This design was run with modified .lib files in place of the original ASAP7 PDK's. Gate delays, capacitances and power were changed (see the excerpt below), so these are not the results of the original ASAP7. The PDK's .lef, .gds and wire RC files are unchanged.

===== src/rtl/fp16_pkg.sv =====
`default_nettype none
// +------------------------------------------------------------------+
// | fp16_pkg : shared FP16 constants, accumulator states, LZ helper  |
// | Rev 1.0                                                          |
// +------------------------------------------------------------------+
package fp16_pkg;

    localparam int          FP16_W    = 16;
    localparam int          FP16_SIGN = 15;
    localparam logic [15:0] FP16_ZERO = 16'h0000;
    localparam logic [15:0] FP16_QNAN = 16'h7E00;

    typedef enum logic [1:0] {
        IDLE  = 2'd0,
        ACCUM = 2'd1,
        DONE  = 2'd2
    } acc_state_t;

    // Leading-zero count of a 14-bit value; returns 14 for zero.
    function automatic logic [3:0] lzc14(input logic [13:0] v);
        lzc14 = 4'd14;
        for (int i = 0; i < 14; i++) begin
            if (v[i]) lzc14 = 4'(13 - i);
        end
    endfunction

endpackage
`default_nettype wire


===== src/rtl/fp16_adder.sv =====
`default_nettype none
// +------------------------------------------------------------------+
// | fp16_adder : combinational binary16 adder, round-to-nearest-even |
// | Rev 1.0                                                          |
// +------------------------------------------------------------------+
module fp16_adder
    import fp16_pkg::*;
(
    input  logic [FP16_W-1:0] a,
    input  logic [FP16_W-1:0] b,
    output logic [FP16_W-1:0] sum
);

    logic [15:0] w_big, w_sml;
    logic [4:0]  w_eb, w_es, w_d;
    logic [13:0] w_bx, w_aligned, w_n;
    logic [27:0] w_sh;
    logic [14:0] w_raw, w_pk;
    logic [5:0]  w_e, w_s;
    logic [3:0]  w_lz;
    logic        w_sub, w_inc, w_nan;

    always_comb begin
        // Order operands by magnitude so the small one is the one aligned.
        w_big = (b[14:0] > a[14:0]) ? b : a;
        w_sml = (b[14:0] > a[14:0]) ? a : b;
        w_eb  = (w_big[14:10] == 5'd0) ? 5'd1 : w_big[14:10];
        w_es  = (w_sml[14:10] == 5'd0) ? 5'd1 : w_sml[14:10];
        w_d   = w_eb - w_es;
        w_bx  = {|w_big[14:10], w_big[9:0], 3'b000};
        w_sh  = {{|w_sml[14:10], w_sml[9:0], 3'b000}, 14'd0} >> ((w_d > 5'd14) ? 5'd14 : w_d);
        w_aligned = {w_sh[27:15], w_sh[14] | (|w_sh[13:0])};
        w_sub = w_big[15] ^ w_sml[15];
        w_raw = w_sub ? ({1'b0, w_bx} - {1'b0, w_aligned})
                      : ({1'b0, w_bx} + {1'b0, w_aligned});

        w_e  = {1'b0, w_eb};
        w_lz = lzc14(w_raw[13:0]);
        w_s  = 6'd0;
        if (w_raw[14]) begin
            w_n = {w_raw[14:2], w_raw[1] | w_raw[0]};
            w_e = w_e + 6'd1;
        end else begin
            // Left shift is capped so that tiny results land as subnormals.
            w_s = ({2'b00, w_lz} > (w_e - 6'd1)) ? (w_e - 6'd1) : {2'b00, w_lz};
            w_n = w_raw[13:0] << w_s;
            w_e = w_e - w_s;
        end

        w_inc = w_n[2] & (w_n[3] | w_n[1] | w_n[0]);
        w_pk  = {(w_n[13] ? w_e[4:0] : 5'd0), w_n[12:3]} + {14'd0, w_inc};
        w_nan = ((a[14:10] == 5'h1F) && (a[9:0] != 10'd0)) ||
                ((b[14:10] == 5'h1F) && (b[9:0] != 10'd0));

        if (w_nan)
            sum = FP16_QNAN;
        else if (w_big[14:10] == 5'h1F)
            sum = (w_sml[14:10] == 5'h1F && w_sub) ? FP16_QNAN : w_big;
        else if (w_raw == 15'd0)
            sum = {w_big[15] & ~w_sub, 15'd0};
        else if (w_e >= 6'd31)
            sum = {w_big[15], 5'h1F, 10'd0};
        else
            sum = {w_big[15], w_pk};
    end

endmodule
`default_nettype wire


===== src/rtl/fp16_accumulator.sv =====
`default_nettype none
// +------------------------------------------------------------------+
// | fp16_accumulator : streaming FP16 window sum with valid/ready    |
// | Option: FP16_ACC_RELU_EN clamps negative-signed results to +0.   |
// | Rev 1.0                                                          |
// +------------------------------------------------------------------+
module fp16_accumulator
    import fp16_pkg::*;
#(
    parameter int CNT_W = 8
) (
    input  logic              clk,
    input  logic              rst,
    input  logic              in_valid,
    output logic              in_ready,
    input  logic [FP16_W-1:0] in_data,
    input  logic              in_last,
    output logic              out_valid,
    input  logic              out_ready,
    output logic [FP16_W-1:0] out_data,
    output logic [CNT_W-1:0]  out_count
);

    acc_state_t        r_state, w_next_state;
    logic [FP16_W-1:0] r_acc, w_sum, w_next_acc, w_out_val;
    logic [CNT_W-1:0]  r_cnt, w_next_cnt;
    logic              w_accept;

    fp16_adder u_adder (
        .a   (r_acc),
        .b   (in_data),
        .sum (w_sum)
    );

    assign in_ready = (r_state != DONE);
    assign w_accept = in_valid & in_ready;

    // The first element of a window bypasses the adder so -0 and NaN survive.
    assign w_next_acc = (r_state == IDLE) ? in_data : w_sum;
    assign w_next_cnt = (r_state == IDLE) ? CNT_W'(1)
                      : ((&r_cnt) ? r_cnt : r_cnt + CNT_W'(1));

`ifdef FP16_ACC_RELU_EN
    assign w_out_val = w_next_acc[FP16_SIGN] ? FP16_ZERO : w_next_acc;
`else
    assign w_out_val = w_next_acc;
`endif

    always_comb begin
        w_next_state = r_state;
        case (r_state)
            IDLE:    if (w_accept) w_next_state = in_last ? DONE : ACCUM;
            ACCUM:   if (w_accept && in_last) w_next_state = DONE;
            DONE:    if (out_ready) w_next_state = IDLE;
            default: w_next_state = IDLE;
        endcase
    end

    always_ff @(posedge clk) begin
        if (rst) begin
            r_state   <= IDLE;
            r_acc     <= FP16_ZERO;
            r_cnt     <= '0;
            out_valid <= 1'b0;
            out_data  <= FP16_ZERO;
            out_count <= '0;
        end else begin
            r_state <= w_next_state;
            if (w_accept) begin
                r_acc <= w_next_acc;
                r_cnt <= w_next_cnt;
                if (in_last) begin
                    out_data  <= w_out_val;
                    out_count <= w_next_cnt;
                    out_valid <= 1'b1;
                end
            end else if (r_state == DONE && out_ready) begin
                out_valid <= 1'b0;
                r_acc     <= FP16_ZERO;
                r_cnt     <= '0;
            end
        end
    end

endmodule
`default_nettype wire


===== config.mk =====
export PLATFORM = asap7
export DESIGN_NAME = fp16_accumulator
export DESIGN_NICKNAME = d
export VERILOG_FILES = /design/src/rtl/fp16_pkg.sv /design/src/rtl/fp16_adder.sv /design/src/rtl/fp16_accumulator.sv
export SDC_FILE = /design/constraint.sdc
export NUM_CORES = 1
export LEC_CHECK = 0
export BUFFER_PORTS_ARGS = -buffer_cell BUFx2_ASAP7_75t_R
export CAP_MARGIN = 20
export CORE_MARGIN = 1
export CORE_UTILIZATION = 60
export CORNER = WC
export CTS_CLUSTER_SIZE = 8
export DETAILED_ROUTE_END_ITERATION = 8
export PLACE_DENSITY = 0.82
export REMOVE_ABC_BUFFERS = 1
export SETUP_SLACK_MARGIN = 20.0
export SLEW_MARGIN = 40
export SYNTH_ARGS = -nofsm -noshare
export SYNTH_HDL_FRONTEND = slang
export SYNTH_HIERARCHICAL = 1
export SYNTH_MINIMUM_KEEP_SIZE = 0
export SYNTH_SLANG_ARGS = --single-unit
export TNS_END_PERCENT = 50
export WC_NLDM_LIB_FILES = /design/modified/asap7sc7p5t_AO_RVT_SS_nldm_211120.lib /design/modified/asap7sc7p5t_INVBUF_RVT_SS_nldm_220122.lib /design/modified/asap7sc7p5t_OA_RVT_SS_nldm_211120.lib /design/modified/asap7sc7p5t_SIMPLE_RVT_SS_nldm_211120.lib /design/modified/asap7sc7p5t_SEQ_RVT_SS_nldm_220123.lib

===== constraint.sdc =====
# times in ps, capacitances in fF
create_clock -name clk -period 3210 [get_ports clk]
set_input_delay 160.5 -clock clk [delete_from_list [all_inputs] [get_ports clk]]
set_output_delay 160.5 -clock clk [all_outputs]
set_load 0.5 [all_outputs]

===== asap7_excerpts/config.mk =====
# From asap7/config.mk (excerpt)
# A value set with ?= is a default, which the design's own settings replace.
export DONT_USE_CELLS          = *x1p*_ASAP7* *xp*_ASAP7*
export DONT_USE_CELLS          += SDF* ICG*
export MIN_ROUTING_LAYER       ?= M2
export MIN_CLK_ROUTING_LAYER   ?= M4
export MAX_ROUTING_LAYER       ?= M7

===== asap7_excerpts/tech.lef =====
# From asap7/lef/asap7_tech_1x_201209.lef (excerpt)
LAYER M2
  TYPE ROUTING ;
  DIRECTION HORIZONTAL ;
  WIDTH 0.018 ;
  PITCH 0.045 0.036 ;
END M2
LAYER M3
  TYPE ROUTING ;
  DIRECTION VERTICAL ;
  PITCH 0.036 ;
  WIDTH 0.018 ;
END M3
LAYER M4
  TYPE ROUTING ;
  DIRECTION HORIZONTAL ;
  PITCH 0.048 ;
  WIDTH 0.024 ;
END M4
LAYER M5
  TYPE ROUTING ;
  DIRECTION VERTICAL ;
  PITCH 0.048 ;
  WIDTH 0.024 ;
END M5
LAYER M6
  TYPE ROUTING ;
  DIRECTION HORIZONTAL ;
  PITCH 0.064 ;
  WIDTH 0.032 ;
END M6
LAYER M7
  TYPE ROUTING ;
  DIRECTION VERTICAL ;
  PITCH 0.064 ;
  WIDTH 0.032 ;
  TYPE ROUTING ;
  DIRECTION VERTICAL ;
END M7
# From asap7/lef/asap7sc7p5t_28_R_1x_220121a.lef (excerpt)
SITE asap7sc7p5t
  CLASS CORE ;
  SIZE 0.054 BY 0.270 ;
END asap7sc7p5t

===== asap7_excerpts/setRC.tcl =====
# From asap7/setRC.tcl (excerpt)
# kohm/um and fF/um, for estimates until the routed wires are extracted.
set_layer_rc -layer M2 -resistance 4.62311E-02 -capacitance 1.84542E-01
set_layer_rc -layer M3 -resistance 3.63251E-02 -capacitance 1.53955E-01
set_layer_rc -layer M4 -resistance 2.03083E-02 -capacitance 1.89434E-01
set_layer_rc -layer M5 -resistance 1.93005E-02 -capacitance 1.71593E-01
set_layer_rc -layer M6 -resistance 1.18619E-02 -capacitance 1.76146E-01
set_layer_rc -layer M7 -resistance 1.25311E-02 -capacitance 1.47030E-01
set_wire_rc -signal -resistance 3.23151E-02 -capacitance 1.73323E-01
set_wire_rc -clock -resistance 5.13971E-02 -capacitance 1.44549E-01

===== asap7_excerpts/modified/cells.lib =====
/* Modified .lib (not the original ASAP7 values) */
/* An excerpt, not the whole library; the values are the modified ones that the flow read. It holds,
   for a selection of cell families, the type with the most total area after synthesis. Some cells
   of the worst setup path after layout are included. Some of that path's arcs have their delay
   table, with only the index points near the path's slews and loads. Of an arc's conditions, only
   those that set its delay on the path are kept. The other tables are samples, cut to their first
   index points. All files have the units and conditions of the first. Other cells, attributes and
   tables are omitted. */
/* /design/modified/asap7sc7p5t_AO_RVT_SS_nldm_211120.lib (modified) */
library (asap7sc7p5t_AO_RVT_SS_nldm_211120) {
  delay_model : table_lookup;
  capacitive_load_unit (1,ff);
  leakage_power_unit : "1pW";
  time_unit : "1ps";
  voltage_unit : "1V";
  input_threshold_pct_fall : 50;
  input_threshold_pct_rise : 50;
  nom_voltage : 0.63;
  output_threshold_pct_fall : 50;
  output_threshold_pct_rise : 50;
  slew_lower_threshold_pct_fall : 10;
  slew_lower_threshold_pct_rise : 10;
  slew_upper_threshold_pct_fall : 90;
  slew_upper_threshold_pct_rise : 90;
  lu_table_template (delay_template_7x7_x1) {
    variable_1 : input_net_transition;
    variable_2 : total_output_net_capacitance;
  }
  power_lut_template (power_template_7x7_x1) {
    variable_1 : input_transition_time;
    variable_2 : total_output_net_capacitance;
  }
  cell (AO21x1_ASAP7_75t_R) {
    area : 0.08748;
    leakage_power () {
      value : 2377.4;
    }
    pin (Y) {
      direction : output;
      function : "(A1 * A2) + (B)";
      max_capacitance : 46.08;
      internal_power () {
        related_pin : "B";
        when : "(!A1 * !A2)";
        rise_power (power_template_7x7_x1) {
          index_1 ("5, 10, 20");
          index_2 ("0.72, 1.44");
          values ( \
            "0.102384, 0.105742", \
            "0.0994179, 0.102906", \
            "0.0939651, 0.0970518" \
          );
        }
      }
    }
    pin (A1) {
      direction : input;
      capacitance : 0.591682;
    }
    pin (A2) {
      direction : input;
      capacitance : 0.60749;
    }
    pin (B) {
      direction : input;
      capacitance : 0.608512;
    }
  }
  cell (AO221x2_ASAP7_75t_R) {
    area : 0.16038;
    pin (Y) {
      direction : output;
      function : "(A1 * A2) + (B1 * B2) + (C)";
      max_capacitance : 92.16;
      timing () {
        related_pin : "A2";
        timing_sense : positive_unate;
        timing_type : combinational;
        when : "(A1 * !B1 * !B2 * !C)";
        cell_rise (delay_template_7x7_x1) {
          index_1 ("10, 20, 40, 80");
          index_2 ("11.52, 23.04, 46.08");
          values ( \
            "98.1489, 142.433, 229.847", \
            "101.282, 145.529, 232.965", \
            "107.384, 151.602, 239.026", \
            "119.442, 163.695, 251.141" \
          );
        }
      }
    }
    pin (A1) {
      direction : input;
      capacitance : 0.501961;
    }
    pin (A2) {
      direction : input;
      capacitance : 0.465257;
    }
    pin (B1) {
      direction : input;
      capacitance : 0.5561;
    }
    pin (B2) {
      direction : input;
      capacitance : 0.518176;
    }
    pin (C) {
      direction : input;
      capacitance : 0.514984;
    }
  }
}
/* /design/modified/asap7sc7p5t_INVBUF_RVT_SS_nldm_220122.lib (modified) */
library (asap7sc7p5t_INVBUF_RVT_SS_nldm_211120) {
  lu_table_template (delay_template_7x7_x1) {
    variable_1 : input_net_transition;
    variable_2 : total_output_net_capacitance;
  }
  cell (BUFx2_ASAP7_75t_R) {
    area : 0.0729;
    leakage_power () {
      value : 2960.86;
    }
    pin (Y) {
      direction : output;
      function : "A";
      max_capacitance : 92.16;
      timing () {
        related_pin : "A";
        timing_sense : positive_unate;
        timing_type : combinational;
        cell_rise (delay_template_7x7_x1) {
          index_1 ("5, 10, 20");
          index_2 ("1.44, 2.88");
          values ( \
            "35.1462, 42.7749", \
            "37.878, 45.5409", \
            "43.0517, 50.6454" \
          );
        }
      }
    }
    pin (A) {
      direction : input;
      capacitance : 0.42546;
    }
  }
  cell (INVx1_ASAP7_75t_R) {
    area : 0.04374;
    leakage_power () {
      value : 1117.31;
    }
    pin (Y) {
      direction : output;
      function : "!A";
      max_capacitance : 46.08;
      timing () {
        related_pin : "A";
        timing_sense : negative_unate;
        timing_type : combinational;
        cell_rise (delay_template_7x7_x1) {
          index_1 ("40, 80");
          index_2 ("2.88, 5.76, 11.52");
          values ( \
            "46.1322, 69.1835, 115.022", \
            "62.405, 88.1731, 134.154" \
          );
        }
      }
    }
    pin (A) {
      direction : input;
      capacitance : 0.457225;
    }
  }
}
/* /design/modified/asap7sc7p5t_OA_RVT_SS_nldm_211120.lib (modified) */
library (asap7sc7p5t_OA_RVT_SS_nldm_211120) {
  lu_table_template (delay_template_7x7_x1) {
    variable_1 : input_net_transition;
    variable_2 : total_output_net_capacitance;
  }
  cell (OA211x2_ASAP7_75t_R) {
    area : 0.11664;
    pin (Y) {
      direction : output;
      function : "(A1 * B * C) + (A2 * B * C)";
      max_capacitance : 92.16;
      timing () {
        related_pin : "B";
        timing_sense : positive_unate;
        timing_type : combinational;
        when : "(A1 * A2 * C)";
        cell_fall (delay_template_7x7_x1) {
          index_1 ("20, 40, 80");
          index_2 ("1.44, 2.88, 5.76");
          values ( \
            "62.1772, 68.8977, 79.4461", \
            "69.7636, 76.4796, 87.0789", \
            "86.181, 92.7195, 103.263" \
          );
        }
      }
    }
    pin (A1) {
      direction : input;
      capacitance : 0.389165;
    }
    pin (A2) {
      direction : input;
      capacitance : 0.414007;
    }
    pin (B) {
      direction : input;
      capacitance : 0.31385;
    }
    pin (C) {
      direction : input;
      capacitance : 0.322634;
    }
  }
  cell (OA21x2_ASAP7_75t_R) {
    area : 0.10206;
    leakage_power () {
      value : 6438.85;
    }
    pin (Y) {
      direction : output;
      function : "(A1 * B) + (A2 * B)";
      max_capacitance : 92.16;
    }
    pin (A1) {
      direction : input;
      capacitance : 0.441184;
    }
    pin (A2) {
      direction : input;
      capacitance : 0.466915;
    }
    pin (B) {
      direction : input;
      capacitance : 0.457183;
    }
  }
}
/* /design/modified/asap7sc7p5t_SIMPLE_RVT_SS_nldm_211120.lib (modified) */
library (asap7sc7p5t_SIMPLE_RVT_SS_nldm_211120) {
  lu_table_template (delay_template_7x7_x1) {
    variable_1 : input_net_transition;
    variable_2 : total_output_net_capacitance;
  }
  power_lut_template (power_template_7x7_x1) {
    variable_1 : input_transition_time;
    variable_2 : total_output_net_capacitance;
  }
  cell (AND3x1_ASAP7_75t_R) {
    area : 0.08748;
    leakage_power () {
      value : 3483.02;
    }
    pin (Y) {
      direction : output;
      function : "(A * B * C)";
      max_capacitance : 46.08;
      internal_power () {
        related_pin : "C";
        rise_power (power_template_7x7_x1) {
          index_1 ("5, 10");
          index_2 ("0.72, 1.44, 2.88");
          values ( \
            "0.0654245, 0.0678557, 0.0703555", \
            "0.0638632, 0.0662403, 0.0687377" \
          );
        }
      }
    }
    pin (A) {
      direction : input;
      capacitance : 0.581588;
    }
    pin (B) {
      direction : input;
      capacitance : 0.541801;
    }
    pin (C) {
      direction : input;
      capacitance : 0.540964;
    }
  }
  cell (AND5x2_ASAP7_75t_R) {
    area : 0.2916;
    pin (Y) {
      direction : output;
      function : "(A * B * C * D * E)";
      max_capacitance : 368.64;
      timing () {
        related_pin : "B";
        timing_sense : positive_unate;
        timing_type : combinational;
        cell_rise (delay_template_7x7_x1) {
          index_1 ("20, 40");
          index_2 ("5.76, 11.52");
          values ( \
            "101.926, 131.719", \
            "108.771, 138.558" \
          );
        }
      }
    }
    pin (A) {
      direction : input;
      capacitance : 0.986663;
    }
    pin (B) {
      direction : input;
      capacitance : 0.938209;
    }
    pin (C) {
      direction : input;
      capacitance : 0.967054;
    }
    pin (D) {
      direction : input;
      capacitance : 0.934904;
    }
    pin (E) {
      direction : input;
      capacitance : 0.920154;
    }
  }
  cell (FAx1_ASAP7_75t_R) {
    area : 0.20412;
    pin (CON) {
      direction : output;
      function : "(!A * !B) + (!A * !CI) + (!B * !CI)";
      max_capacitance : 46.08;
    }
    pin (SN) {
      direction : output;
      function : "(A * B * !CI) + (A * !B * CI) + (!A * B * CI) + (!A * !B * !CI)";
      max_capacitance : 46.08;
      timing () {
        related_pin : "B";
        timing_sense : positive_unate;
        timing_type : combinational;
        when : "(A * !CI)";
        cell_rise (delay_template_7x7_x1) {
          index_1 ("80, 160, 320");
          index_2 ("1.44, 2.88");
          values ( \
            "102.766, 146.854", \
            "124.867, 173.147", \
            "155.099, 212.543" \
          );
        }
      }
    }
    pin (A) {
      direction : input;
      capacitance : 1.79912;
    }
    pin (B) {
      direction : input;
      capacitance : 1.96855;
    }
    pin (CI) {
      direction : input;
      capacitance : 1.49383;
    }
  }
  cell (MAJx2_ASAP7_75t_R) {
    area : 0.13122;
    leakage_power () {
      value : 4950.8;
    }
    pin (Y) {
      direction : output;
      function : "(A * B) + (A * C) + (B * C)";
      max_capacitance : 92.16;
    }
    pin (A) {
      direction : input;
      capacitance : 0.594792;
    }
    pin (B) {
      direction : input;
      capacitance : 1.11947;
    }
    pin (C) {
      direction : input;
      capacitance : 0.944404;
    }
  }
  cell (NAND2x1_ASAP7_75t_R) {
    area : 0.08748;
    leakage_power () {
      value : 2855.72;
    }
    pin (Y) {
      direction : output;
      function : "(!A) + (!B)";
      max_capacitance : 46.08;
      timing () {
        related_pin : "A";
        timing_sense : negative_unate;
        timing_type : combinational;
        cell_rise (delay_template_7x7_x1) {
          index_1 ("5, 10");
          index_2 ("0.72, 1.44, 2.88");
          values ( \
            "24.4558, 32.2105, 47.3929", \
            "27.1421, 34.9633, 50.2088" \
          );
        }
      }
    }
    pin (A) {
      direction : input;
      capacitance : 1.02664;
    }
    pin (B) {
      direction : input;
      capacitance : 1.02613;
    }
  }
  cell (NOR2x1_ASAP7_75t_R) {
    area : 0.08748;
    leakage_power () {
      value : 3097.29;
    }
    pin (Y) {
      direction : output;
      function : "(!A * !B)";
      max_capacitance : 46.08;
      timing () {
        related_pin : "A";
        timing_sense : negative_unate;
        timing_type : combinational;
        cell_fall (delay_template_7x7_x1) {
          index_1 ("40, 80, 160");
          index_2 ("1.44, 2.88");
          values ( \
            "33.1635, 42.0734", \
            "45.4904, 57.5597", \
            "63.1902, 80.1662" \
          );
        }
      }
    }
    pin (A) {
      direction : input;
      capacitance : 0.752164;
    }
    pin (B) {
      direction : input;
      capacitance : 0.764523;
    }
  }
  cell (OR2x2_ASAP7_75t_R) {
    area : 0.08748;
    pin (Y) {
      direction : output;
      function : "(A) + (B)";
      max_capacitance : 92.16;
      timing () {
        related_pin : "A";
        timing_sense : positive_unate;
        timing_type : combinational;
        cell_fall (delay_template_7x7_x1) {
          index_1 ("40, 80, 160");
          index_2 ("2.88, 5.76");
          values ( \
            "67.7979, 79.6639", \
            "78.903, 90.9692", \
            "93.3862, 106.209" \
          );
        }
      }
    }
    pin (A) {
      direction : input;
      capacitance : 0.468304;
    }
    pin (B) {
      direction : input;
      capacitance : 0.481953;
    }
  }
  cell (OR3x1_ASAP7_75t_R) {
    area : 0.08748;
    leakage_power () {
      value : 2595.76;
    }
    pin (Y) {
      direction : output;
      function : "(A) + (B) + (C)";
      max_capacitance : 46.08;
    }
    pin (A) {
      direction : input;
      capacitance : 0.543687;
    }
    pin (B) {
      direction : input;
      capacitance : 0.505794;
    }
    pin (C) {
      direction : input;
      capacitance : 0.50631;
    }
  }
  cell (XNOR2x1_ASAP7_75t_R) {
    area : 0.17496;
    pin (Y) {
      direction : output;
      function : "(A * B) + (!A * !B)";
      max_capacitance : 46.08;
      timing () {
        related_pin : "B";
        timing_sense : positive_unate;
        timing_type : combinational;
        when : "A";
        cell_rise (delay_template_7x7_x1) {
          index_1 ("80, 160, 320");
          index_2 ("1.44, 2.88");
          values ( \
            "54.2345, 60.8294", \
            "67.3541, 74.2622", \
            "86.1026, 93.5123" \
          );
        }
      }
    }
    pin (A) {
      direction : input;
      capacitance : 1.19807;
    }
    pin (B) {
      direction : input;
      capacitance : 1.20565;
    }
  }
  cell (XNOR2x2_ASAP7_75t_R) {
    area : 0.16038;
    leakage_power () {
      value : 8790.29;
    }
    pin (Y) {
      direction : output;
      function : "(A * B) + (!A * !B)";
      max_capacitance : 92.16;
    }
    pin (A) {
      direction : input;
      capacitance : 0.775884;
    }
    pin (B) {
      direction : input;
      capacitance : 0.73856;
    }
  }
}
/* /design/modified/asap7sc7p5t_SEQ_RVT_SS_nldm_220123.lib (modified) */
library (asap7sc7p5t_SEQ_RVT_SS_nldm_220123) {
  lu_table_template (delay_template_7x7) {
    variable_1 : input_net_transition;
    variable_2 : total_output_net_capacitance;
  }
  power_lut_template (passive_power_template_7x1) {
    variable_1 : input_transition_time;
  }
  cell (DFFHQNx1_ASAP7_75t_R) {
    area : 0.2916;
    leakage_power () {
      value : 7335.4;
    }
    pin (QN) {
      direction : output;
      function : "IQN";
      max_capacitance : 46.08;
      timing () {
        related_pin : "CLK";
        timing_sense : non_unate;
        timing_type : rising_edge;
        cell_fall (delay_template_7x7) {
          index_1 ("40, 80, 160");
          index_2 ("0.72, 1.44");
          values ( \
            "117.75, 129.784", \
            "133.177, 145.199", \
            "154.748, 166.779" \
          );
        }
      }
    }
    pin (CLK) {
      direction : input;
      capacitance : 0.451104;
      internal_power () {
        when : "(!D * !QN)";
        fall_power (passive_power_template_7x1) {
          index_1 ("5, 10");
          values ( \
            "0.315911, 0.314439" \
          );
        }
      }
    }
    pin (D) {
      direction : input;
      capacitance : 0.529973;
    }
    ff (IQN,IQNN) {
      clocked_on : "CLK";
      next_state : "!D";
    }
  }
}

Results with the modified .lib:
# [Yosys cells after proc, flatten, opt, wreduce, memory -nomap -nowiden]
# Index checks and enable logic that the tools add are counted.
[word_totals] register_bits=51 input_bits=21 output_inout_bits=26 word_cells=104
[classes] n_addsub=8 n_lt_le_gt_ge=4 eq_ne=11 n_shift=2 mux=44 bitwise_logic=9 n_reduce_logical=20
[ops] operator="$mux W16" n=9
[ops] operator="$mux W4" n=8
[ops] operator="$mux W8" n=4
[ops] operator="$mux W15" n=2
[ops] operator="$shr A28 B5 Y28" n=1
[ops] operator="$eq A5 B5 Y1 const B" n=4
[ops] operator="$mux W5" n=4
[ops] operator="$reduce_bool A10 Y1" n=2
[ops] operator="$add A14 B14 Y15" n=1
[ops] operator="$add A15 B1 Y15" n=1
[ops] operator="$gt A15 B15 Y1" n=1
[ops] operator="$logic_not A15 Y1" n=1
[ops] operator="$sub A14 B14 Y15" n=1
[ops] operator="$mux W14" n=1
[ops] operator="$reduce_or A14 Y1" n=1
[ops] operator="$shl A14 B6 Y14" n=1
[ops] operator="$mux W2" n=6
[ops] operator="$mux W3" n=4
[ops] operator="$mux W6" n=2
[ops] operator="$logic_not A5 Y1" n=2
[ops] operator="$ne A2 B2 Y1 const B" n=5
[ops] operator="$reduce_or A5 Y1" n=2
[ops] operator="$add A8 B1 Y8 const B" n=1
[ops] operator="$reduce_and A8 Y1" n=1
[ops] operator="21 further kinds" n=33

# [Depth between registers and ports, before layout]
[depth] word_depth=40 ltp_mapped=48 ltp_nobuf=39

# [Hierarchy]
# The synthesis kept the hierarchy.
[modules_own_cells] mod="fp16_adder" instances=1 cells_each=952 area_per_inst_um2=106.755
[modules_own_cells] mod="fp16_accumulator" instances=1 cells_each=323 area_per_inst_um2=39.031

# [Worst setup path before layout]
# No wires, ideal clock.
[synth_path] path_type="input to register" from="input in_data[11]" to="register out_data[8]" arrival_time_ps=2884.4 path_slack_ps=283.9 cell_stages=44 path_buffers=6 cell_sequence="BUFx6f > XNOR2x1 > AND3x4 > AND5x2 > OA21x2 > AOI221x1 > OR4x1 > AO211x2 > NAND2x2 > OR3x1 > BUFx6f > AOI211x1 > NAND2x2 > AO32x1 > BUFx6f > AO22x2 > BUFx6f > XNOR2x1 > [... 8 more ...] > AND2x4 > BUFx6f > NAND2x1 > AND2x2 > FAx1 > INVx1 > FAx1 > XNOR2x2 > OR3x1 > AND4x1 > OA211x2 > OR3x1 > OR2x2 > AOI211x1 > AO21x1 > OR2x2 > OA211x2 > BUFx2"
[synth_via] elab_chain_len=39
[synth_lines] element="from (decl)" line_no="fp16_accumulator.sv:16" source="input logic [FP16_W-1:0] in_data,"
[synth_lines] element="$gt A15 B15 Y1" line_no="fp16_adder.sv:25, fp16_adder.sv:26"
[synth_lines] element="$mux W16, on equally long branches" line_no="fp16_adder.sv:25, fp16_adder.sv:26"
[synth_lines] element="$logic_not A5 Y1, on equally long branches" line_no="fp16_adder.sv:27, fp16_adder.sv:28"
[synth_lines] element="$mux W5, on equally long branches" line_no="fp16_adder.sv:27, fp16_adder.sv:28"
[synth_lines] element="$sub A5 B5 Y5" line_no="fp16_adder.sv:29" source="w_d = w_eb - w_es;"
[synth_lines] element="$gt A5 B4 Y1" line_no="fp16_adder.sv:31" source="w_sh = {{|w_sml[14:10], w_sml[9:0], 3'b000}, 14'd0} >> ((w_d > 5'd14) ? 5'd14 : w_d);"
[synth_lines] element="$mux W5" line_no="fp16_adder.sv:31"
[synth_lines] element="$shr A28 B5 Y28" line_no="fp16_adder.sv:31"
[synth_lines] element="[... 24 more ...]"
[synth_lines] element="$and A1 B1 Y1" line_no="fp16_adder.sv:50" source="w_inc = w_n[2] & (w_n[3] | w_n[1] | w_n[0]);"
[synth_lines] element="$add A15 B1 Y15" line_no="fp16_adder.sv:51" source="w_pk = {(w_n[13] ? w_e[4:0] : 5'd0), w_n[12:3]} + {14'd0, w_inc};"
[synth_lines] element="$mux W15" line_no="fp16_adder.sv:61" source="else if (w_e >= 6'd31)"
[synth_lines] element="$mux W16" line_no="fp16_adder.sv:59" source="else if (w_raw == 15'd0)"
[synth_lines] element="$mux W16" line_no="fp16_adder.sv:57" source="else if (w_big[14:10] == 5'h1F)"
[synth_lines] element="$mux W16 (*)" line_no="fp16_adder.sv:55" source="if (w_nan)"
[synth_lines] element="via w_sum[8]" line_no="fp16_accumulator.sv:25" source="logic [FP16_W-1:0] r_acc, w_sum, w_next_acc, w_out_val;"
[synth_lines] element="$mux W16 (*)" line_no="fp16_accumulator.sv:39" source="assign w_next_acc = (r_state == IDLE) ? in_data : w_sum;"
[synth_lines] element="to (signal assigned)" line_no="fp16_accumulator.sv:73" source="out_data <= w_out_val;"
[synth_lines] element="to (decl)" line_no="fp16_accumulator.sv:20" source="output logic [FP16_W-1:0] out_data,"
# Mark *: on every way through the listed nets, which the timed path passes. The rest lies on a longest branch.
# A chain may end at the register's enable or synchronous reset.

# [Worst setup path in the final report]
[layout_path] from="register r_acc[13]" to="register out_data[8]"
[layout_via] elab_chain_len=39
[layout_lines] element="from (decl)" line_no="fp16_accumulator.sv:25"
[layout_lines] element="from (signal assigned)" line_no="fp16_accumulator.sv:70" source="r_acc <= w_next_acc;"
[layout_lines] element="$gt A15 B15 Y1" line_no="fp16_adder.sv:25, fp16_adder.sv:26"
[layout_lines] element="$mux W16, on equally long branches" line_no="fp16_adder.sv:25, fp16_adder.sv:26"
[layout_lines] element="$logic_not A5 Y1, on equally long branches" line_no="fp16_adder.sv:27, fp16_adder.sv:28"
[layout_lines] element="$mux W5, on equally long branches" line_no="fp16_adder.sv:27, fp16_adder.sv:28"
[layout_lines] element="$sub A5 B5 Y5" line_no="fp16_adder.sv:29"
[layout_lines] element="$gt A5 B4 Y1" line_no="fp16_adder.sv:31"
[layout_lines] element="$mux W5" line_no="fp16_adder.sv:31"
[layout_lines] element="$shr A28 B5 Y28" line_no="fp16_adder.sv:31"
[layout_lines] element="[... 24 more ...]"
[layout_lines] element="$and A1 B1 Y1" line_no="fp16_adder.sv:50"
[layout_lines] element="$add A15 B1 Y15" line_no="fp16_adder.sv:51"
[layout_lines] element="$mux W15" line_no="fp16_adder.sv:61"
[layout_lines] element="$mux W16" line_no="fp16_adder.sv:59"
[layout_lines] element="$mux W16" line_no="fp16_adder.sv:57"
[layout_lines] element="$mux W16 (*)" line_no="fp16_adder.sv:55"
[layout_lines] element="via w_sum[8]" line_no="fp16_accumulator.sv:25"
[layout_lines] element="$mux W16 (*)" line_no="fp16_accumulator.sv:39"
# Marked as above.

# [Cells and area after synthesis, for the excerpt's cell types]
[synth_cells_by_type] lib_cell="DFFHQNx1" n=51 total_area_um2=14.872
[synth_cells_by_type] lib_cell="AND3x1" n=97 total_area_um2=8.486
[synth_cells_by_type] lib_cell="AO21x1" n=95 total_area_um2=8.311
[synth_cells_by_type] lib_cell="NAND2x1" n=93 total_area_um2=8.136
[synth_cells_by_type] lib_cell="XNOR2x2" n=47 total_area_um2=7.538
[synth_cells_by_type] lib_cell="OA21x2" n=69 total_area_um2=7.042
[synth_cells_by_type] lib_cell="OR3x1" n=64 total_area_um2=5.599
[synth_cells_by_type] lib_cell="OA211x2" n=42 total_area_um2=4.899
[synth_cells_by_type] lib_cell="INVx1" n=95 total_area_um2=4.155
[synth_cells_by_type] lib_cell="BUFx2" n=54 total_area_um2=3.937
[synth_cells_by_type] lib_cell="OR2x2" n=38 total_area_um2=3.324
[synth_cells_by_type] lib_cell="NOR2x1" n=25 total_area_um2=2.187
[synth_cells_by_type] lib_cell="MAJx2" n=8 total_area_um2=1.050
[synth_cells_by_type] lib_cell="AND5x2" n=2 total_area_um2=0.583
[synth_cells_by_type] lib_cell="XNOR2x1" n=3 total_area_um2=0.525
[synth_cells_by_type] lib_cell="FAx1" n=2 total_area_um2=0.408
[synth_cells_by_type] lib_cell="other types (41)" n=490 total_area_um2=64.735
[synth_cells_by_type] lib_cell="all cells" n=1275 total_area_um2=145.785

# [Slew, load and delay along the final worst setup path]
# Extracted parasitics: loads include the wires, and delays are computed at the effective capacitance, not at the whole load.
[layout_path_start] path_type="register to register" launch_clock_arrival_ps=125.5
[layout_path_arcs] lib_cell="DFFHQNx1" arc="CLK -> QN" edge_in_out="rise -> fall" input_wire_delay_ps=0.0 input_transition_ps=63.6 fanout=2 load_cap_fF=1.26 arc_delay_ps=135.9 t_out_ps=261.3
[layout_path_arcs] lib_cell="INVx1" arc="A -> Y" edge_in_out="fall -> rise" input_wire_delay_ps=0.1 input_transition_ps=54.3 fanout=8 load_cap_fF=6.34 arc_delay_ps=80.1 t_out_ps=341.6
[layout_path_arcs] lib_cell="XNOR2x1" arc="B -> Y" edge_in_out="rise -> rise" input_wire_delay_ps=0.8 input_transition_ps=126.9 fanout=3 load_cap_fF=2.14 arc_delay_ps=65.2 t_out_ps=407.6
[layout_path_arcs] lib_cell="AND3x4" arc="B -> Y" edge_in_out="rise -> rise" input_wire_delay_ps=0.2 input_transition_ps=63.8 fanout=4 load_cap_fF=2.76 arc_delay_ps=76.8 t_out_ps=484.5
[layout_path_arcs] lib_cell="AND5x2" arc="B -> Y" edge_in_out="rise -> rise" input_wire_delay_ps=0.5 input_transition_ps=32.6 fanout=2 load_cap_fF=3.46 arc_delay_ps=94.2 t_out_ps=579.3
[layout_path_arcs] lib_cell="OA21x2" arc="B -> Y" edge_in_out="rise -> rise" input_wire_delay_ps=0.3 input_transition_ps=56.4 fanout=2 load_cap_fF=1.54 arc_delay_ps=47.5 t_out_ps=627.1
[layout_path_arcs] lib_cell="AO221x2" arc="A2 -> Y" edge_in_out="rise -> rise" input_wire_delay_ps=0.1 input_transition_ps=22.1 fanout=16 load_cap_fF=12.57 arc_delay_ps=104.6 t_out_ps=731.8
[layout_path_arcs] lib_cell="AND3x1" arc="C -> Y" edge_in_out="rise -> rise" input_wire_delay_ps=2.3 input_transition_ps=122.4 fanout=2 load_cap_fF=2.08 arc_delay_ps=90.9 t_out_ps=824.9
[layout_path_arcs] lib_cell="AOI21x1" arc="B -> Y" edge_in_out="rise -> fall" input_wire_delay_ps=0.1 input_transition_ps=59.0 fanout=4 load_cap_fF=4.83 arc_delay_ps=51.8 t_out_ps=876.9
[layout_path_arcs] lib_cell="AND2x4" arc="A -> Y" edge_in_out="fall -> fall" input_wire_delay_ps=0.2 input_transition_ps=88.6 fanout=9 load_cap_fF=9.47 arc_delay_ps=92.4 t_out_ps=969.5
[layout_path_arcs] lib_cell="AND2x2" arc="B -> Y" edge_in_out="fall -> fall" input_wire_delay_ps=0.5 input_transition_ps=50.6 fanout=2 load_cap_fF=2.21 arc_delay_ps=66.7 t_out_ps=1036.7
[layout_path_arcs] lib_cell="AO22x2" arc="A2 -> Y" edge_in_out="fall -> fall" input_wire_delay_ps=0.1 input_transition_ps=28.6 fanout=15 load_cap_fF=12.64 arc_delay_ps=88.9 t_out_ps=1125.8
[layout_path_arcs] lib_cell="[... 16 more ...]"
[layout_path_arcs] lib_cell="FAx1" arc="CI -> CON" edge_in_out="rise -> fall" input_wire_delay_ps=0.1 input_transition_ps=30.9 fanout=1 load_cap_fF=0.53 arc_delay_ps=29.2 t_out_ps=2456.3
[layout_path_arcs] lib_cell="INVx1" arc="A -> Y" edge_in_out="fall -> rise" input_wire_delay_ps=0.0 input_transition_ps=47.7 fanout=4 load_cap_fF=4.40 arc_delay_ps=61.5 t_out_ps=2517.8
[layout_path_arcs] lib_cell="FAx1" arc="B -> SN" edge_in_out="rise -> rise" input_wire_delay_ps=0.4 input_transition_ps=91.4 fanout=3 load_cap_fF=1.95 arc_delay_ps=121.5 t_out_ps=2639.7
[layout_path_arcs] lib_cell="NOR2x1" arc="A -> Y" edge_in_out="rise -> fall" input_wire_delay_ps=0.1 input_transition_ps=133.9 fanout=4 load_cap_fF=2.63 arc_delay_ps=70.0 t_out_ps=2709.8
[layout_path_arcs] lib_cell="AND4x1" arc="D -> Y" edge_in_out="fall -> fall" input_wire_delay_ps=0.2 input_transition_ps=71.6 fanout=2 load_cap_fF=0.90 arc_delay_ps=63.7 t_out_ps=2773.7
[layout_path_arcs] lib_cell="OA211x2" arc="B -> Y" edge_in_out="fall -> fall" input_wire_delay_ps=0.0 input_transition_ps=23.2 fanout=1 load_cap_fF=0.53 arc_delay_ps=59.2 t_out_ps=2832.9
[layout_path_arcs] lib_cell="OR3x1" arc="B -> Y" edge_in_out="fall -> fall" input_wire_delay_ps=0.0 input_transition_ps=21.3 fanout=7 load_cap_fF=5.63 arc_delay_ps=102.9 t_out_ps=2935.8
[layout_path_arcs] lib_cell="OR2x2" arc="A -> Y" edge_in_out="fall -> fall" input_wire_delay_ps=0.3 input_transition_ps=94.2 fanout=3 load_cap_fF=3.48 arc_delay_ps=83.8 t_out_ps=3020.0
[layout_path_arcs] lib_cell="AOI211x1" arc="B -> Y" edge_in_out="fall -> rise" input_wire_delay_ps=0.4 input_transition_ps=41.3 fanout=1 load_cap_fF=0.74 arc_delay_ps=32.0 t_out_ps=3052.3
[layout_path_arcs] lib_cell="AO21x1" arc="A1 -> Y" edge_in_out="rise -> rise" input_wire_delay_ps=0.1 input_transition_ps=55.6 fanout=2 load_cap_fF=1.71 arc_delay_ps=49.7 t_out_ps=3102.1
[layout_path_arcs] lib_cell="OR2x2" arc="B -> Y" edge_in_out="rise -> rise" input_wire_delay_ps=0.2 input_transition_ps=37.6 fanout=1 load_cap_fF=0.44 arc_delay_ps=45.6 t_out_ps=3147.8
[layout_path_arcs] lib_cell="OA211x2" arc="B -> Y" edge_in_out="rise -> rise" input_wire_delay_ps=0.0 input_transition_ps=22.6 fanout=1 load_cap_fF=0.59 arc_delay_ps=42.9 t_out_ps=3190.8
[layout_path_end] arrival_time_ps=3190.8 required_time_ps=3307.8 path_slack_ps=117.0

Results with the modified .lib:
==> summary.txt <==
Clock tree
  • # hold bufs at CTS: 0
  • Clock sink count: 51
  • Root Driver: BUFx4
  • Inserted Clock Buffers: 5
  • Deepest clock path buffer count: 2
  • H-tree depth: 2
  • Worst-Skew Late Latency: 126 ps
  • CTS tree: built
  • Clk slew on worst S/H paths: between 60 and 70 ps

Timing
  • Worst Tran Pin Value: 182 ps
  • Setup ws final: approximately 120 ps
  • Slew HR: between 40% and 50%
  • Fmax achieved: about 320 MHz
  • RSZ-0062 raised after global routing: no
  • Min cycle time layout: 3093 ps
  • Hold Vio Cnt, Final: 0
  • Max Clock Skew: 8.86 ps
  • Slew Limit Fails: 0
  • Final setup fails: 0
  • Fin crit share: 96.4%

Placement
  • Placed Instances: 1365
  • Worst slack at placement: 54.4 ps
  • I/O Buffers: 46
  • DP Wirelength: roughly 2800 µm
  • Routability cong.: between 0.6 and 0.7

GRT
  • Number of global-route vias before repair: between 10000 and 15000
  • First-pass GRT wire length: roughly 5300 µm
  • Largest net degree at the start of global routing: 27
  • GRT Residual Overflow: 0
  • Gr usage total: 13.1%

Routing
  • Drt first pass iters: 4
  • Routed Antenna Nets: 0
  • Routed WL per cell: between 2 and 3 µm
  • Post-DR vias/cell: 9.10
  • Iter 0 DRT Violations: 370
  • Total Wirelength: between 3000 and 4000 µm
  • Vias: approximately 13000
  • DRC Markers: 0

Pwr
  • Comb pwr share: between 90 and 100%
  • Reg power frac: 4.8%
  • P per Cell Area: roughly 1800 nW/µm²
  • Maximum VDD drop: roughly 890 µV
  • Clk pwr share: between 2 and 3%
  • LEAKAGE: 3630 nW
  • Int Pwr: 0.000123 W
  • Sw Ratio: a little over half
  • Psw: between 0.0001 and 0.00015 W

Worst setup path
  • Startpoint Class: flip-flop
  • Crit-path most repeated cell: OA211x2
  • R2R Setup Slk: 117 ps
  • CP startpoint: r_acc[13]$_SDFFE_PP0P_
  • CP Class: flip-flop to flip-flop
  • R2r endpoint: out_data[8]$_SDFFE_PP0P_
  • CP max-delay cell: OR5x1
  • Crit. End Element: flip-flop
  • CP max FO: 16
  • Reg2Reg Depth: 39
  • Crit path capture: out_data[8]$_SDFFE_PP0P_
  • CP arrival: about 3200 ps
  • CP peak stage delay: roughly 140 ps
  • Reg-to-Reg Start: r_acc[13]$_SDFFE_PP0P_
  • Critical Path RT: approximately 3300 ps

Synthesis
  • Sequential area share after synthesis: 10.2%
  • Register bit count reported by yosys: 51
  • Synth warn: 33
  • Top cell type's share of synthesized area: about a tenth
  • Post-synth ARST share: 0%
  • Top post-synthesis cells by area: DFFHQNx1, AND3x1, AO21x1, NAND2x1, XNOR2x2
  • Dominant synthesized flop cell: DFFHQNx1
  • Yosys cell types: 57
  • Cells after Synth: 1275
  • Avg Inst Size Synth: roughly 0.11 µm²
  • Leading area contributor after synthesis: DFFHQNx1
  • Cell Area, Synth: 146 µm²

Die
  • Core ar.: about 240 µm²
  • Chip Width: approximately 18 µm
  • Io pins: 47
  • Starting Density: 60.9%
  • Die ar.: between 300 and 400 µm²
  • Die height: about 18 µm
  • # rows: 57

Hold path
  • Min-delay worst type: input pin to flip-flop

Flow run
  • Max-cap violations: 0

Cells and area
  • Commonest cells after routing, fill and taps aside: AND3x1, INVx1, AO21x1
  • Nets: roughly 1300
  • Finished Layout Cells: ~1400
  • ANT cells: 0
  • Area Overhead vs Synth: 1.51%
  • Commonest non-fill, non-tap cell in the layout: AND3x1
  • Share of cells above drive strength 1: a little under two fifths

Status
  • Outcome: complete, no violations
## logic make-up after synthesis
logic type	Yosys count	synth area share (%)
and+or+nand+nor	479	31.2
AOI/OAI and AO/OA	473	41.2
buffers and inverters	202	9.79
xor gates and xnor gates	60	6.63
DFF	51	10.2
adders and majority gates	10	1.00
## sequential cells by signal, summed over array words and instances (netlist names)
| name | flops |
|---|---|
| out_count | 8 |
| out_data | 16 |
| out_valid | 1 |
| r_acc | 16 |
| r_cnt | 8 |
| r_state | 2 |
## stage by stage
stage | power [W] | hold slack, ps | instance area (µm²) | util (%) | TNS, ps
6_report | 0.000271 | 76.1 | 148 | 61.8 | 0
4_1_cts | 0.000266 | 74.0 | 147 | 61.4 | 0
3_5_place_dp | 0.000260 | 103 | 146 | 61.1 | 0
2_1_floorplan | 0.000228 | 101 | 136 | - | -5995
5_1_grt | 0.000280 | 70.0 | 148 | 61.8 | 0
3_3_place_gp | 0.000256 | 104 | 144 | 60.3 | 0
## final cells by class
cell class	instances	area (µm²)
Inverter	95	4.17
Fill cell	1284	91.4
Sequential cell	51	14.9
Tap cell	114	3.32
Timing Repair Buffer	92	7.90
Multi-Input combinational cell	1022	117
Clock buffer	5	0.510
Clock inverter	3	0.423
## how the worst min path moves through the flow
stage / depth (start not counted) / slack (ps) / to / from
floorplan: 1 / 101 / out_count[3]$_SDFFE_PP0P_ / out_count[3]$_SDFFE_PP0P_
global placement: 1 / 104 / out_count[3]$_SDFFE_PP0P_ / out_count[3]$_SDFFE_PP0P_
detailed placement: 1 / 103 / out_count[7]$_SDFFE_PP0P_ / out_count[7]$_SDFFE_PP0P_
CTS: 3 / 74 / r_state[1]$_SDFFE_PP0P_ / out_ready
global route: 3 / 70 / r_state[1]$_SDFFE_PP0P_ / out_ready
finish: 3 / 76 / r_state[1]$_SDFFE_PP0P_ / out_ready
## routing by layer
layer  share of wire, %  routed length, µm  global-route usage, %
M2                   34               1180                   31.3
M3                   51               1760                   27.9
M4                   13                455                   1.91
M5                  2.1                 72                   1.74
M6                0.058                  2                      0
M7                    0                  0                      0
## Yosys cell counts (14+ instances only)
cell      number
INVx1         95
NOR2x1        25
AO21x1        95
AND2x2        75
BUFx2         54
AOI21x1       64
OAI21x1       37
OA21x2        69
OA211x2       42
AO211x2       15
XNOR2x2       47
AND4x1        25
DFFHQNx1      51
AO221x1       33
AOI22x1       14
NAND2x1       93
OA31x2        14
BUFx3         29
OR3x1         64
AND3x1        97
AO32x1        18
BUFx6f        19
OR4x1         19
OR2x2         38
## power by group through the flow
stage                     registers, W  clock network [W]  logic, W
after floorplan              0.0000135                  0  0.000214
after CTS                    0.0000131         0.00000660  0.000247
after detailed placement     0.0000135                  0  0.000246
after global placement       0.0000135                  0  0.000242
after global routing         0.0000132         0.00000703  0.000259
final                        0.0000131         0.00000664  0.000251
## worst max-delay path, delay by kind of cell (launching register included)
kind	cells	cell delay, ps
adder cells (fa/ha/maj)	2	151
XOR/XNOR	1	65
AND/OR/NAND/NOR	19	1534
buffers and inverters	3	226
flip-flops	1	136
AO/OA/AOI/OAI	14	932
## what timing repair did
| action | 4_1_cts | 5_1_grt |
|---|---|---|
| setup buffers | 0 | 5 |
| gates resized for setup | 0 | 5 |
| endpoints found under the setup margin | 0 | 26 |
No activity file was read; power rests on OpenSTA's default activity.
